[config.mk]
export PLATFORM = ihp-sg13g2
export DESIGN_NAME = v_prot_seq
export DESIGN_NICKNAME = d
export VERILOG_FILES = /design/src/rtl/v_prot_pkg.sv /design/src/rtl/v_prot_tmr.sv /design/src/rtl/v_prot_seq.sv
export SDC_FILE = /design/constraint.sdc
export NUM_CORES = 1
export LEC_CHECK = 0
export BUFFER_PORTS_ARGS = -buffer_cell sg13g2_buf_2
export CAP_MARGIN = 15
export CORE_AREA = 22 22 85 88
export DETAILED_ROUTE_END_ITERATION = 10
export DIE_AREA = 0 0 107 110
export SKIP_CTS_REPAIR_TIMING = 1
export SYNTH_ARGS = -nofsm -noshare
export SYNTH_HDL_FRONTEND = slang
export SYNTH_HIERARCHICAL = 1
export SYNTH_SLANG_ARGS = --single-unit
[constraint.sdc]
create_clock -name Clk -period 1.5 [get_ports Clk]
set_input_delay 0.3 -clock Clk [delete_from_list [all_inputs] [get_ports Clk]]
set_output_delay 0.3 -clock Clk [all_outputs]
set_load 0.02 [all_outputs]
[src/rtl/v_prot_pkg.sv]
// ----------------------------------------------------------------------------
// v_prot_pkg
//   Shared types and helpers for the v_prot mux self-test sequencer.
//   - state_t : sequencer FSM states (IDLE -> RUN -> FIN -> IDLE)
//   - N_VEC   : number of {A,B,Sel} vectors walked per run
//   - exp_sal : expected output of the 2:1 mux for a packed {A,B,Sel} vector
// ----------------------------------------------------------------------------
package v_prot_pkg;

    typedef enum logic [1:0] {
        S_IDLE = 2'd0,
        S_RUN  = 2'd1,
        S_FIN  = 2'd2
    } state_t;

    localparam int N_VEC = 8;

    // idx packs {A,B,Sel} with A as MSB; the mux selects B when Sel=1.
    function automatic logic exp_sal(input logic [2:0] idx);
        return idx[0] ? idx[1] : idx[2];
    endfunction

endpackage

[src/rtl/v_prot_tmr.sv]
// ----------------------------------------------------------------------------
// v_prot_tmr
//   Dwell timer: counts 0..DWELL-1 while enabled and wraps, flagging the last
//   cycle of each dwell on o_tc.
// Ports
//   i_clk   in  1  clock, rising edge
//   i_rst_n in  1  synchronous active-low reset
//   i_clr   in  1  synchronous clear (count forced to 0)
//   i_en    in  1  count enable
//   o_tc    out 1  terminal count: count == DWELL-1
// ----------------------------------------------------------------------------
module v_prot_tmr #(
    parameter int DWELL = 100,
    parameter int CNT_W = 7
) (
    input  logic i_clk,
    input  logic i_rst_n,
    input  logic i_clr,
    input  logic i_en,
    output logic o_tc
);

    logic [CNT_W-1:0] r_cnt;

    assign o_tc = (r_cnt == CNT_W'(DWELL - 1));

    always_ff @(posedge i_clk) begin
        if (!i_rst_n || i_clr) begin
            r_cnt <= '0;
        end else if (i_en) begin
            // Wrap at the terminal count so consecutive dwells need no clear.
            r_cnt <= o_tc ? '0 : r_cnt + CNT_W'(1);
        end
    end

endmodule

[src/rtl/v_prot_seq.sv]
// ----------------------------------------------------------------------------
// v_prot_seq
//   Self-test sequencer for the v_prot 2:1 mux (Sal = Sel ? B : A). On Start it
//   walks {A,B,Sel} through 000..111, holding each vector DWELL cycles, checks
//   the returned Sal on the last cycle of each dwell and counts mismatches.
// Ports
//   Clk     in   1  clock, rising edge
//   Rst_n   in   1  synchronous active-low reset
//   Start   in   1  run request, only honoured in IDLE
//   Sal     in   1  mux output returned from v_prot (combinational)
//   A,B,Sel out  1  mux stimulus, registered
//   Busy    out  1  high while vectors are being applied
//   Done    out  1  one-cycle pulse after the last vector is checked
//   Err     out  1  sticky mismatch flag for the current/last run
//   ErrCnt  out  4  mismatch count for the current/last run (0..8)
// ----------------------------------------------------------------------------
module v_prot_seq
    import v_prot_pkg::*;
#(
    parameter int DWELL = 100,
    parameter int CNT_W = 7
) (
    input  logic       Clk,
    input  logic       Rst_n,
    input  logic       Start,
    input  logic       Sal,
    output logic       A,
    output logic       B,
    output logic       Sel,
    output logic       Busy,
    output logic       Done,
    output logic       Err,
    output logic [3:0] ErrCnt
);

    state_t     r_state;
    state_t     w_next;
    logic [2:0] r_idx;
    logic       r_err;
    logic [3:0] r_errcnt;

    logic       w_tc;
    logic       w_accept;
    logic       w_sample;
    logic       w_busy;
    logic       w_done;
    logic       w_tmr_clr;

    // Timer sits at 0 outside RUN so the first dwell of a run is full length.
    v_prot_tmr #(
        .DWELL (DWELL),
        .CNT_W (CNT_W)
    ) u_tmr (
        .i_clk   (Clk),
        .i_rst_n (Rst_n),
        .i_clr   (w_tmr_clr),
        .i_en    (1'b1),
        .o_tc    (w_tc)
    );

    // State register
    always_ff @(posedge Clk) begin
        if (!Rst_n) begin
            r_state <= S_IDLE;
        end else begin
            r_state <= w_next;
        end
    end

    // Next-state logic
    always_comb begin
        w_next = r_state;
        case (r_state)
            S_IDLE:  if (Start) w_next = S_RUN;
            S_RUN:   if (w_tc && (r_idx == 3'(N_VEC - 1))) w_next = S_FIN;
            S_FIN:   w_next = S_IDLE;
            default: w_next = S_IDLE;
        endcase
    end

    // Output / control decode
    always_comb begin
        w_busy    = 1'b0;
        w_done    = 1'b0;
        w_accept  = 1'b0;
        w_sample  = 1'b0;
        w_tmr_clr = 1'b1;
        case (r_state)
            S_IDLE: begin
                w_accept = Start;
            end
            S_RUN: begin
                w_busy    = 1'b1;
                w_sample  = w_tc;
                w_tmr_clr = 1'b0;
            end
            S_FIN: begin
                w_done = 1'b1;
            end
            default: ;
        endcase
    end

    // Vector index and error tally. idx naturally wraps 7->0 on the last
    // sample, so it is already 0 in FIN/IDLE and can drive A/B/Sel directly.
    always_ff @(posedge Clk) begin
        if (!Rst_n) begin
            r_idx    <= '0;
            r_err    <= 1'b0;
            r_errcnt <= '0;
        end else if (w_accept) begin
            r_idx    <= '0;
            r_err    <= 1'b0;
            r_errcnt <= '0;
        end else if (w_sample) begin
            r_idx <= r_idx + 3'd1;
            if (Sal != exp_sal(r_idx)) begin
                r_err    <= 1'b1;
                r_errcnt <= r_errcnt + 4'd1;
            end
        end
    end

    assign {A, B, Sel} = r_idx;
    assign Busy        = w_busy;
    assign Done        = w_done;
    assign Err         = r_err;
    assign ErrCnt      = r_errcnt;

endmodule

==> results.md, run 1 <==
* Height of the die at between 100 and 150 um
* Area enclosed by the die boundary at roughly 0.012 mm2
* Max transition margin at slightly below 90%
* Number of synthesis warnings at 4
* Setup repair after global routing missed its margin: false
* Number of CTS-inserted buffers at 5
* Clock tree from TritonCTS: done
* Startpoint types: flip-flop
* Master cell of the clock root buffer: sg13g2_buf_2
* Flip-flop cell with the highest count after synthesis: sg13g2_dfrbpq_1
* Port Buffer Count at 13
* Synth Instances at 99
* Critical path peak fanout at 8
* Clock power frac at between 20% and 30%
* Combinational family with the most area after synthesis: simple AND/OR/NAND/NOR gates
* Tapcell Cnt at 0
* Required time at the endpoint of the critical path at 1.58 ns
* Flop pwr share at between 70 and 80%
* Worst voltage drop across the vdd grid at 2940 uV
* Crit path kind: flip-flop to flip-flop
* Final period util at 91.1%
* Power Density at 418 mW/mm2
* Total number of H-tree levels at 2
* DR pass1 iterations at 4
* Clock-pin slew reported for the worst setup and hold paths after clock tree synthesis at 0.06 ns
* Leading cell type in the layout, fill and taps excluded: sg13g2_tiehi
* GRT Total Usage at roughly 3.4%
* Compound-cell area share of the yosys netlist at under 10%
* Synthesized cell area at roughly 0.0017 mm2
* Pins over their fanout limit at 0
* Share of final-layout standard cells stronger than drive strength 1 at between 10% and 20%
* Transition time of the tightest slew-check pin at a little under 0.3 ns
* Signal arrival time at the worst endpoint at between 1 and 1.5 ns
* Clock latency of the later-clocked register in the worst-skew pair at 0.19 ns
* WL/cell at 18.3 um
* Overflow left after global routing at 0
* Fmax at approximately 730 MHz
* Overall Power at slightly above 800 uW
* Final worst hold slack at between 0.2 and 0.3 ns
* Final standard cell area without fillers at 0.00198 mm2
* Number of distinct standard cells referenced by the synthesized netlist at 28
* Count of inserted antenna diode cells at 0
* Ports placed on the boundary at 14
* Leak Pwr at about 0.13 uW
* Width of the chip at approximately 110 um
* Area fraction in and, or, nand and nor cells after synthesis at 26.8%
* Per-cell via count in the routed design at around 5.2
* Fin Clk Skew at approximately 0.0055 ns
* HPWL Detailed at approximately 2000 um
* Net load switching power at roughly 130 uW
* Cell Area, Placed at 0.00192 mm2
* Result of the run: finished, final reports clean
* Final Critical Period at approximately 1.4 ns
* Final setup violation count at 0
* RePlAce Congestion at roughly 0.47
* Parity-gate share of the synthesized area counting xor and xnor cells at around 7%
* Synthesized flop and latch total at 17
* Number of hold violations in the final report at 0
* Multiplexer share of the synthesized area at under 10%
* Post-route antenna net violation count at 0
* Finished Core Util at around half
* TritonCTS sink count at 17
* Most frequent cells in the layout: sg13g2_tiehi, sg13g2_buf_2, sg13g2_dfrbpq_1, sg13g2_nor2_1, sg13g2_inv_1
* Total via count in the routed design at a little over 700
* CTS max path bufs at 2
* Initial antenna violation count at 0
* Worst hold path type: input port to flip-flop
* Combinational fraction of design power at roughly 4%
* Post-Syn Area per Cell at approximately 17 um2
* Number of max-capacitance violations reported at 0
* Area Growth Syn to Fin at 19.6%
* Switching share of power at between 15 and 20%
* Detailed-route wire length at between 2000 and 3000 um
* Area of the core at 0.00404 mm2
* Sum Neg Setup Slack at 0 ns
* Maximum number of pins on one net before global-route repair at 9
* Number of pins with negative max-slew slack in the final report at 0
* Critical Path End Type: flip-flop
* Number of fill cells in the layout at between 200 and 250
* DRC at 0
* Via count of the first global-routing pass at ~770
* Effective utilization at floorplan at 41.0%
* First-pass GRT wire length at roughly 4200 um
* DRC violation total after the first TritonRoute iteration at 24
* Share of the yosys chip area belonging to registers at just over 50%
* Final net count at 143
* Count of cells along the worst hold path at 3
* Internal power at between 600 and 700 uW
* Floorplan row count at 17
* Length in cells of the worst reg-to-reg path at 6
[synthesized netlist by cell type (2+ instances only)]
cell             count  share of area, %
sg13g2_dfrbpq_1     17                50
sg13g2_nor2_1       12               5.3
sg13g2_inv_1         8               2.6
sg13g2_o21ai_1       7               3.8
sg13g2_nand2b_1      5               2.7
sg13g2_nor3_1        5               2.7
sg13g2_xor2_1        5               4.4
sg13g2_mux2_1        4               4.4
sg13g2_nand3_1       4               2.2
sg13g2_a21oi_1       3               1.6
sg13g2_nand2_1       3               1.3
sg13g2_nand4_1       3               2.0
sg13g2_nor2b_1       3               1.6
sg13g2_xnor2_1       3               2.6
sg13g2_and3_1        2               1.5
sg13g2_or3_2         2               1.8
sg13g2_tiehi         2              0.88
[worst paths after layout]
check                           slack [ns]                        start                 endpoint
worst max-delay path                  0.13  u_tmr/r_cnt[2]$_SDFFE_PP0P_   ErrCnt[3]$_SDFFE_PP0P_
worst min-delay path                  0.29                        Rst_n  r_state[0]$_SDFFE_PN0P_
worst max register to register        0.13  u_tmr/r_cnt[2]$_SDFFE_PP0P_   ErrCnt[3]$_SDFFE_PP0P_
worst min register to register        0.34      r_state[1]$_SDFFE_PN0P_  r_state[0]$_SDFFE_PN0P_
[cell families (layout without fill, tap and decap cells)]
logic type | after synthesis | after routing
flip-flops | 17 | 17
XOR/XNOR | 8 | 8
AND/OR/NAND/NOR | 46 | 46
buffers and inverters | 10 | 31
AO/OA/AOI/OAI | 12 | 12
multiplexers | 4 | 4
other | 2 | 22
[power by group through the flow]
stage | Clock, uW | Sequential (uW) | Combinational, uW
6_report | 179 | 615 | 32.3
5_1_grt | 204 | 614 | 37.0
4_1_cts | 186 | 615 | 31.7
3_5_place_dp | 0 | 626 | 31.3
3_3_place_gp | 0 | 625 | 31.0
2_1_floorplan | 0 | 625 | 22.4
[registers in the layout (all words and copies together), names as in the netlist]
| register | cells |
|---|---|
| Err | 1 |
| u_tmr/r_cnt | 7 |
| r_state | 2 |
| ErrCnt | 4 |
| r_idx | 3 |
[stage by stage]
stage / cells / setup WS (ns)
floorplan: 119 / 0.292
global placement: 132 / 0.215
detailed placement: 132 / 0.150
CTS: 140 / 0.126
global route: 140 / 0.0305
finish: 140 / 0.133
[area by class of cell]
cell class	instances	area, um2	area share [%]
tie	22	160	8.07
sequential	17	833	42.1
clock buffer	5	45.4	2.29
multi-input combinational	70	749	37.9
inverter	9	50.8	2.57
timing repair buffer	14	125	6.32
clock inverter	3	16.3	0.825
[metal layers]
layer	up-vias	routed length, um	global-route usage, %
Metal3	10	1120	5.38
Metal1	407	-	-
Metal4	0	28	0
Metal2	305	1410	8.50
Metal5	-	0	0
[worst max-delay path, cell delays in order (launching register included)]
cell and delay [ns]:
sg13g2_dfrbpq_1 0.23, sg13g2_or2_1 0.13, sg13g2_nor3_1 0.16, sg13g2_and3_1 0.21, sg13g2_nand2_2 0.14, sg13g2_nor4_2 0.19
sg13g2_mux2_1 0.19
Note: power is estimated with default switching activity, not from simulation.
==> inputs of run 2 (changes only) <==
--- a/config.mk
+++ b/config.mk
@@ -7,9 +7,9 @@
 export LEC_CHECK = 0
 export BUFFER_PORTS_ARGS = -buffer_cell sg13g2_buf_2
 export CAP_MARGIN = 15
-export CORE_AREA = 22 22 85 88
+export CORE_AREA = 30 30 93 96
 export DETAILED_ROUTE_END_ITERATION = 10
-export DIE_AREA = 0 0 107 110
+export DIE_AREA = 0 0 123 126
 export SKIP_CTS_REPAIR_TIMING = 1
 export SYNTH_ARGS = -nofsm -noshare
 export SYNTH_HDL_FRONTEND = slang
==> run 2 against run 1 <==
Clock power decreased by 2%. Flip-flop and latch count is the same. Cell area unchanged. Clock-buffer cell count stayed put. Combinational power barely moved. Non-clock buffer count is the same. Sequential share of layout area is the same. Critical endpoint unchanged. Wire length rose by 2.0%. Die area grew 32%. Largest cell class unchanged.
==> results.md, run 2 (synthesized netlist as in run 1, its figures left out) <==
* Result of the run: finished, final reports clean (unchanged)
* Max transition margin at 86.9% (was 88.2%)
* Master cell of the clock root buffer: sg13g2_buf_2 (unchanged)
* Number of pins with negative max-slew slack in the final report at 0 (unchanged)
* Clock latency of the later-clocked register in the worst-skew pair at 0.19 ns (about the same)
* Final setup violation count at 0 (unchanged)
* Via count of the first global-routing pass at 778 (was 768)
* Tapcell Cnt at 0 (unchanged)
* Metal3 wire len at 1230 um (was 1120 um)
* Fmax at 741 MHz (was 732 MHz)
* DR WL Metal4 at 21 um (was 28 um)
* Number of fill cells in the layout at 246 (was 249)
* Largest Register: u_tmr/r_cnt (unchanged)
* Ports placed on the boundary at 14 (unchanged)
* RePlAce Congestion at 0.497 (was 0.474)
* Power Density at 416 mW/mm2 (was 418 mW/mm2)
* DR pass1 iterations at 3 (was 4)
* TritonCTS sink count at 17 (unchanged)
* Number of placed instances, taps included at 132 (unchanged)
* Final period util at 90.0% (was 91.1%)
* Clock tree from TritonCTS: done (unchanged)
* Critical Path End Type: flip-flop (unchanged)
* Area Growth Syn to Fin at 19.6% (unchanged)
* Per-cell via count in the routed design at 5.14 (was 5.16)
* Detailed-route wire length at 2610 um (was 2560 um)
* Leak Pwr at 0.131 uW (was 0.134 uW)
* Number of max-capacitance violations reported at 0 (unchanged)
* Most frequent cells in the layout: sg13g2_tiehi, sg13g2_buf_2, sg13g2_dfrbpq_1, sg13g2_nor2_1, sg13g2_inv_1 (unchanged)
* Final Critical Period at 1.35 ns (was 1.37 ns)
* Final worst hold slack at 0.299 ns (was 0.292 ns)
* Pins over their fanout limit at 0 (unchanged)
* Count of inserted antenna diode cells at 0 (unchanged)
* Non-filler instance count after layout at 140 (unchanged)
* Setup repair after global routing missed its margin: false (unchanged)
* Transition time of the tightest slew-check pin at 0.329 ns (was 0.295 ns)
* First-pass GRT wire length at 4270 um (was 4200 um)
* Number of flip-flops under the largest register name at 7 (unchanged)
* Area enclosed by the die boundary at 0.0155 mm2 (was 0.0118 mm2)
* Startpoint types: flip-flop (unchanged)
* GRT Total Usage at 2.54% (was 3.39%)
* Maximum number of pins on one net before global-route repair at 9 (unchanged)
* Leading cell type in the layout, fill and taps excluded: sg13g2_tiehi (unchanged)
* Height of the die at 126 um (was 110 um)
* WL/cell at 18.6 um (was 18.3 um)
* Overflow left after global routing at 0 (unchanged)
* Initial antenna violation count at 0 (unchanged)
* Total number of H-tree levels at 2 (unchanged)
* DRC violation total after the first TritonRoute iteration at 13 (was 24)
* Multi-input combinational cell area at 749 um2 (unchanged)
* Final net count at 143 (unchanged)
* Critical path peak fanout at 8 (unchanged)
* Area of the core at 0.00401 mm2 (was 0.00404 mm2)
* Sum Neg Setup Slack at 0 ns (unchanged)
* DRC at 0 (unchanged)
* Uppermost layer routed: Metal4 (unchanged)
* Effective utilization at floorplan at 41.3% (was 41.0%)
* HPWL Detailed at 2030 um (was 1970 um)
* Required time at the endpoint of the critical path at 1.58 ns (about the same)
* Number of hold violations in the final report at 0 (unchanged)
* Number of CTS-inserted buffers at 5 (unchanged)
* Clock-pin slew reported for the worst setup and hold paths after clock tree synthesis at 0.06 ns (about the same)
* Signal arrival time at the worst endpoint at 1.43 ns (was 1.45 ns)
* Floorplan row count at 17 (unchanged)
* Crit path kind: flip-flop to flip-flop (unchanged)
* Area taken by flip-flops and latches at 833 um2 (unchanged)
* Total via count in the routed design at 720 (was 722)
* Overall Power at 823 uW (was 827 uW)
* Post-route antenna net violation count at 0 (unchanged)
* Share of final-layout standard cells stronger than drive strength 1 at 16.4% (unchanged)
* Width of the chip at 123 um (was 107 um)
* Port Buffer Count at 13 (unchanged)
* DRT Metal2 WL at 1360 um (was 1410 um)
* Worst hold path type: input port to flip-flop (unchanged)
* Worst voltage drop across the vdd grid at 1850 uV (was 2940 uV)
* Fin Clk Skew at 0.00675 ns (was 0.00552 ns)
* CTS max path bufs at 2 (unchanged)
[run 2: cell counts in the layout (fill, tap and decap cells not counted)]
No cell type changed its count.
[run 2: report_power, final]
| part | total (uW) | switching (uW) | internal, uW |
|---|---|---|---|
| Combinational | 32.6 | 22.2 | 10.4 |
| Clock | 175 | 103 | 72.1 |
| Sequential | 615 | 2.30 | 613 |
| Total | 823 | 127 | 696 |
[run 2: critical path, cell delays in order, from the launching register on]
cell	delay, ns
sg13g2_dfrbpq_1	0.23
sg13g2_or2_1	0.13
sg13g2_nor3_1	0.17
sg13g2_and3_1	0.22
sg13g2_nand2_2	0.15
sg13g2_nor4_2	0.17
sg13g2_mux2_1	0.18
[run 2: layer usage]
layer | GRT usage (%) | vias to the layer above
Metal1 | - | 405
Metal2 | 6.18 | 313
Metal3 | 4.21 | 2
Metal4 | 0 | 0
Metal5 | 0 | -
[run 2: layout make-up]
cell class / count / share of cell area [%]
clock buffers: 5 / 2.29
clock inverters: 3 / 0.825
inverters: 9 / 2.57
multi-input cells: 70 / 37.9
flip-flops and latches: 17 / 42.1
tie cells: 22 / 8.07
repair buffers: 14 / 6.32
[run 2: metrics by stage]
step / setup slack [ns] / cell area (um2) / utilization (%)
floorplan: 0.292 / 1800 / -
global placement: 0.204 / 1920 / 47.8
detailed placement: 0.155 / 1920 / 47.8
CTS: 0.144 / 1980 / 49.4
global route: 0.0297 / 1980 / 49.4
finish: 0.150 / 1980 / 49.4
[run 2: path summary, 6_finish.rpt]
check / start / to / slack (ns) / cells past startpoint
worst max register to register: u_tmr/r_cnt[2]$_SDFFE_PP0P_ / ErrCnt[3]$_SDFFE_PP0P_ / 0.15 / 6
worst min register to register: u_tmr/r_cnt[5]$_SDFFE_PP0P_ / u_tmr/r_cnt[5]$_SDFFE_PP0P_ / 0.34 / 2
worst max-delay path: u_tmr/r_cnt[2]$_SDFFE_PP0P_ / ErrCnt[3]$_SDFFE_PP0P_ / 0.15 / 6
worst min-delay path: Rst_n / r_state[1]$_SDFFE_PN0P_ / 0.30 / 3
==> inputs of run 3 (changes only) <==
--- a/config.mk
+++ b/config.mk
@@ -7,9 +7,13 @@
 export LEC_CHECK = 0
 export BUFFER_PORTS_ARGS = -buffer_cell sg13g2_buf_2
 export CAP_MARGIN = 15
+export CELL_PAD_IN_SITES_DETAIL_PLACEMENT = 0
+export CELL_PAD_IN_SITES_GLOBAL_PLACEMENT = 1
 export CORE_AREA = 30 30 93 96
+export CTS_CLUSTER_SIZE = 4
 export DETAILED_ROUTE_END_ITERATION = 10
 export DIE_AREA = 0 0 123 126
+export PLACE_DENSITY_LB_ADDON = 0.1
 export SKIP_CTS_REPAIR_TIMING = 1
 export SYNTH_ARGS = -nofsm -noshare
 export SYNTH_HDL_FRONTEND = slang
==> run 3 against run 2 <==
Global-route usage grew 0.052 points. Clock power is essentially flat. Power grew 0.33%. Maximum frequency grew 4.1%. Via count grew 1.3%. Sequential share of layout area shrank 0.15 points. Combinational power is essentially flat. Utilization grew 0.18 points. Sequential power is essentially flat. Critical path type unchanged.
==> results.md, run 3 (synthesized netlist as in run 1, its figures left out) <==
* Number of max-capacitance violations reported at 0 (unchanged)
* Internal power at 695 uW (was 696 uW)
* RePlAce Congestion at 0.501 (was 0.497)
* Critical path peak fanout at 8 (unchanged)
* Worst voltage drop across the vdd grid at 2640 uV (was 1850 uV)
* Required time at the endpoint of the critical path at 1.58 ns (about the same)
* Clock-pin slew reported for the worst setup and hold paths after clock tree synthesis at 0.06 ns (about the same)
* Share of final-layout standard cells stronger than drive strength 1 at 17.1% (was 16.4%)
* Height of the die at 126 um (unchanged)
* Most used routing layer: Metal2 (unchanged)
* Clock tree from TritonCTS: done (unchanged)
* Detailed-route wire length at 2720 um (was 2610 um)
* Number of pins with negative max-slew slack in the final report at 0 (unchanged)
* Floorplan row count at 17 (unchanged)
* Final net count at 143 (unchanged)
* Finished Core Util at 49.5% (was 49.4%)
* Effective utilization at floorplan at 41.3% (unchanged)
* Ports placed on the boundary at 14 (unchanged)
* Width of the chip at 123 um (unchanged)
* Cell family with most CP delay: simple AND/OR/NAND/NOR gates (unchanged)
* Fmax at 771 MHz (was 741 MHz)
* Overall Power at 826 uW (was 823 uW)
* Fin Clk Skew at 0.00455 ns (was 0.00675 ns)
* Power Density at 416 mW/mm2 (about the same)
* Buf/Inv on CP at 0 (unchanged)
* Leading cell type in the layout, fill and taps excluded: sg13g2_tiehi (unchanged)
* Final period util at 86.4% (was 90.0%)
* Net load switching power at 130 uW (was 127 uW)
* Master cell of the clock root buffer: sg13g2_buf_2 (unchanged)
* Largest Register: u_tmr/r_cnt (unchanged)
* Transition time of the tightest slew-check pin at 0.313 ns (was 0.329 ns)
* Number of CTS-inserted buffers at 5 (unchanged)
* Crit path kind: flip-flop to flip-flop (unchanged)
* First-pass GRT wire length at 4430 um (was 4270 um)
* Switching share of power at 15.8% (was 15.5%)
* Leak Pwr at 0.132 uW (was 0.131 uW)
* Post-route antenna net violation count at 0 (unchanged)
* Area Growth Syn to Fin at 20.1% (was 19.6%)
* Metal4 layer usage reported by global route at 0% (unchanged)
* Crit path max-delay cell type: sg13g2_dfrbpq_1 (unchanged)
* Worst hold path type: input port to flip-flop (unchanged)
* Area enclosed by the die boundary at 0.0155 mm2 (unchanged)
* HPWL Detailed at 2090 um (was 2030 um)
* Number of flip-flops under the largest register name at 7 (unchanged)
* Area of the core at 0.00401 mm2 (unchanged)
* CP peak stage delay at 0.23 ns (about the same)
* Combinational fraction of design power at 3.9% (was 4.0%)
* Overflow left after global routing at 0 (unchanged)
* Port Buffer Count at 13 (unchanged)
* CP cell instances: or2_1 > nor3_2 > and3_1 > nand2_2 > nor3_1 > mux2_1 (was or2_1 > nor3_1 > and3_1 > nand2_2 > nor4_2 > mux2_1)
* Global Route Metal3 Usage at 4.57% (was 4.21%)
* Clock power frac at 21.6% (was 21.3%)
* Total via count in the routed design at 729 (was 720)
* Number of hold violations in the final report at 0 (unchanged)
* Cell Area, Placed at 0.00192 mm2 (unchanged)
* Total number of H-tree levels at 2 (unchanged)
* Final Critical Period at 1.30 ns (was 1.35 ns)
* Count of inserted antenna diode cells at 0 (unchanged)
* DR pass1 iterations at 4 (was 3)
* Sum Neg Setup Slack at 0 ns (unchanged)
* Maximum number of pins on one net before global-route repair at 9 (unchanged)
* CTS max path bufs at 2 (unchanged)
* Per-cell via count in the routed design at 5.21 (was 5.14)
* Via count of the first global-routing pass at 783 (was 778)
* Initial antenna violation count at 0 (unchanged)
* WL/cell at 19.4 um (was 18.6 um)
* Startpoint types: flip-flop (unchanged)
* Pins over their fanout limit at 0 (unchanged)
* Result of the run: finished, final reports clean (unchanged)
* Most frequent cells in the layout: sg13g2_tiehi, sg13g2_buf_2, sg13g2_dfrbpq_1, sg13g2_nor2_1, sg13g2_inv_1 (unchanged)
* Final standard cell area without fillers at 0.00199 mm2 (was 0.00198 mm2)
* Final setup violation count at 0 (unchanged)
* TritonCTS sink count at 17 (unchanged)
* Flop pwr share at 74.5% (was 74.8%)
* Setup repair after global routing missed its margin: false (unchanged)
* DRC at 0 (unchanged)
* Critical Path End Type: flip-flop (unchanged)
* Clock latency of the later-clocked register in the worst-skew pair at 0.19 ns (about the same)
* DRC violation total after the first TritonRoute iteration at 49 (was 13)
* Max transition margin at 87.5% (was 86.9%)
* Signal arrival time at the worst endpoint at 1.37 ns (was 1.43 ns)
* GRT Total Usage at 2.59% (was 2.54%)
* Tapcell Cnt at 0 (unchanged)
* Metal2 track utilization from global routing at 5.95% (was 6.18%)
[run 3: stage by stage]
step,hold WS [ns],std cells,worst slack (ns)
after floorplan,0.299,119,0.292
after global placement,0.322,132,0.186
after detailed placement,0.322,132,0.133
after CTS,0.286,140,0.122
after global routing,0.269,140,0.0810
final,0.291,140,0.204
[run 3: path summary, 6_finish.rpt]
check	start	depth (start not counted)	end	slack, ns
worst max-delay path	u_tmr/r_cnt[2]$_SDFFE_PP0P_	6	ErrCnt[2]$_SDFFE_PP0P_	0.20
worst min-delay path	Start	3	r_state[0]$_SDFFE_PN0P_	0.29
worst max register to register	u_tmr/r_cnt[2]$_SDFFE_PP0P_	6	ErrCnt[2]$_SDFFE_PP0P_	0.20
worst min register to register	r_state[0]$_SDFFE_PN0P_	2	r_state[0]$_SDFFE_PN0P_	0.34
[run 3: power by group through the flow]
stage,Clock [uW],Combinational (uW),Sequential [uW]
finish,178,32.5,615
global route,209,37.1,613
CTS,186,32.1,615
detailed placement,0,32.0,625
global placement,0,31.8,625
floorplan,0,22.4,625
[run 3: layout make-up]
class | count | area [um2]
clock inverter | 3 | 16.3
tie | 22 | 160
fill | 237 | 2020
timing repair buffer | 14 | 125
sequential | 17 | 833
multi-input combinational | 70 | 757
inverter | 9 | 50.8
clock buffer | 5 | 45.4
[run 3: routing by layer]
| metal | part of all wire (%) | wire length (um) | up-vias |
|---|---|---|---|
| Metal1 | - | - | 405 |
| Metal2 | 50 | 1370 | 312 |
| Metal3 | 48 | 1310 | 12 |
| Metal4 | 1.4 | 37 | 0 |
| Metal5 | 0 | 0 | - |
[run 3: worst min-delay path, delay by kind of cell]
kind	cells	cell delay, ns
AND/OR/NAND/NOR	1	0.05
AO/OA/AOI/OAI	1	0.05
buffers and inverters	1	0.06
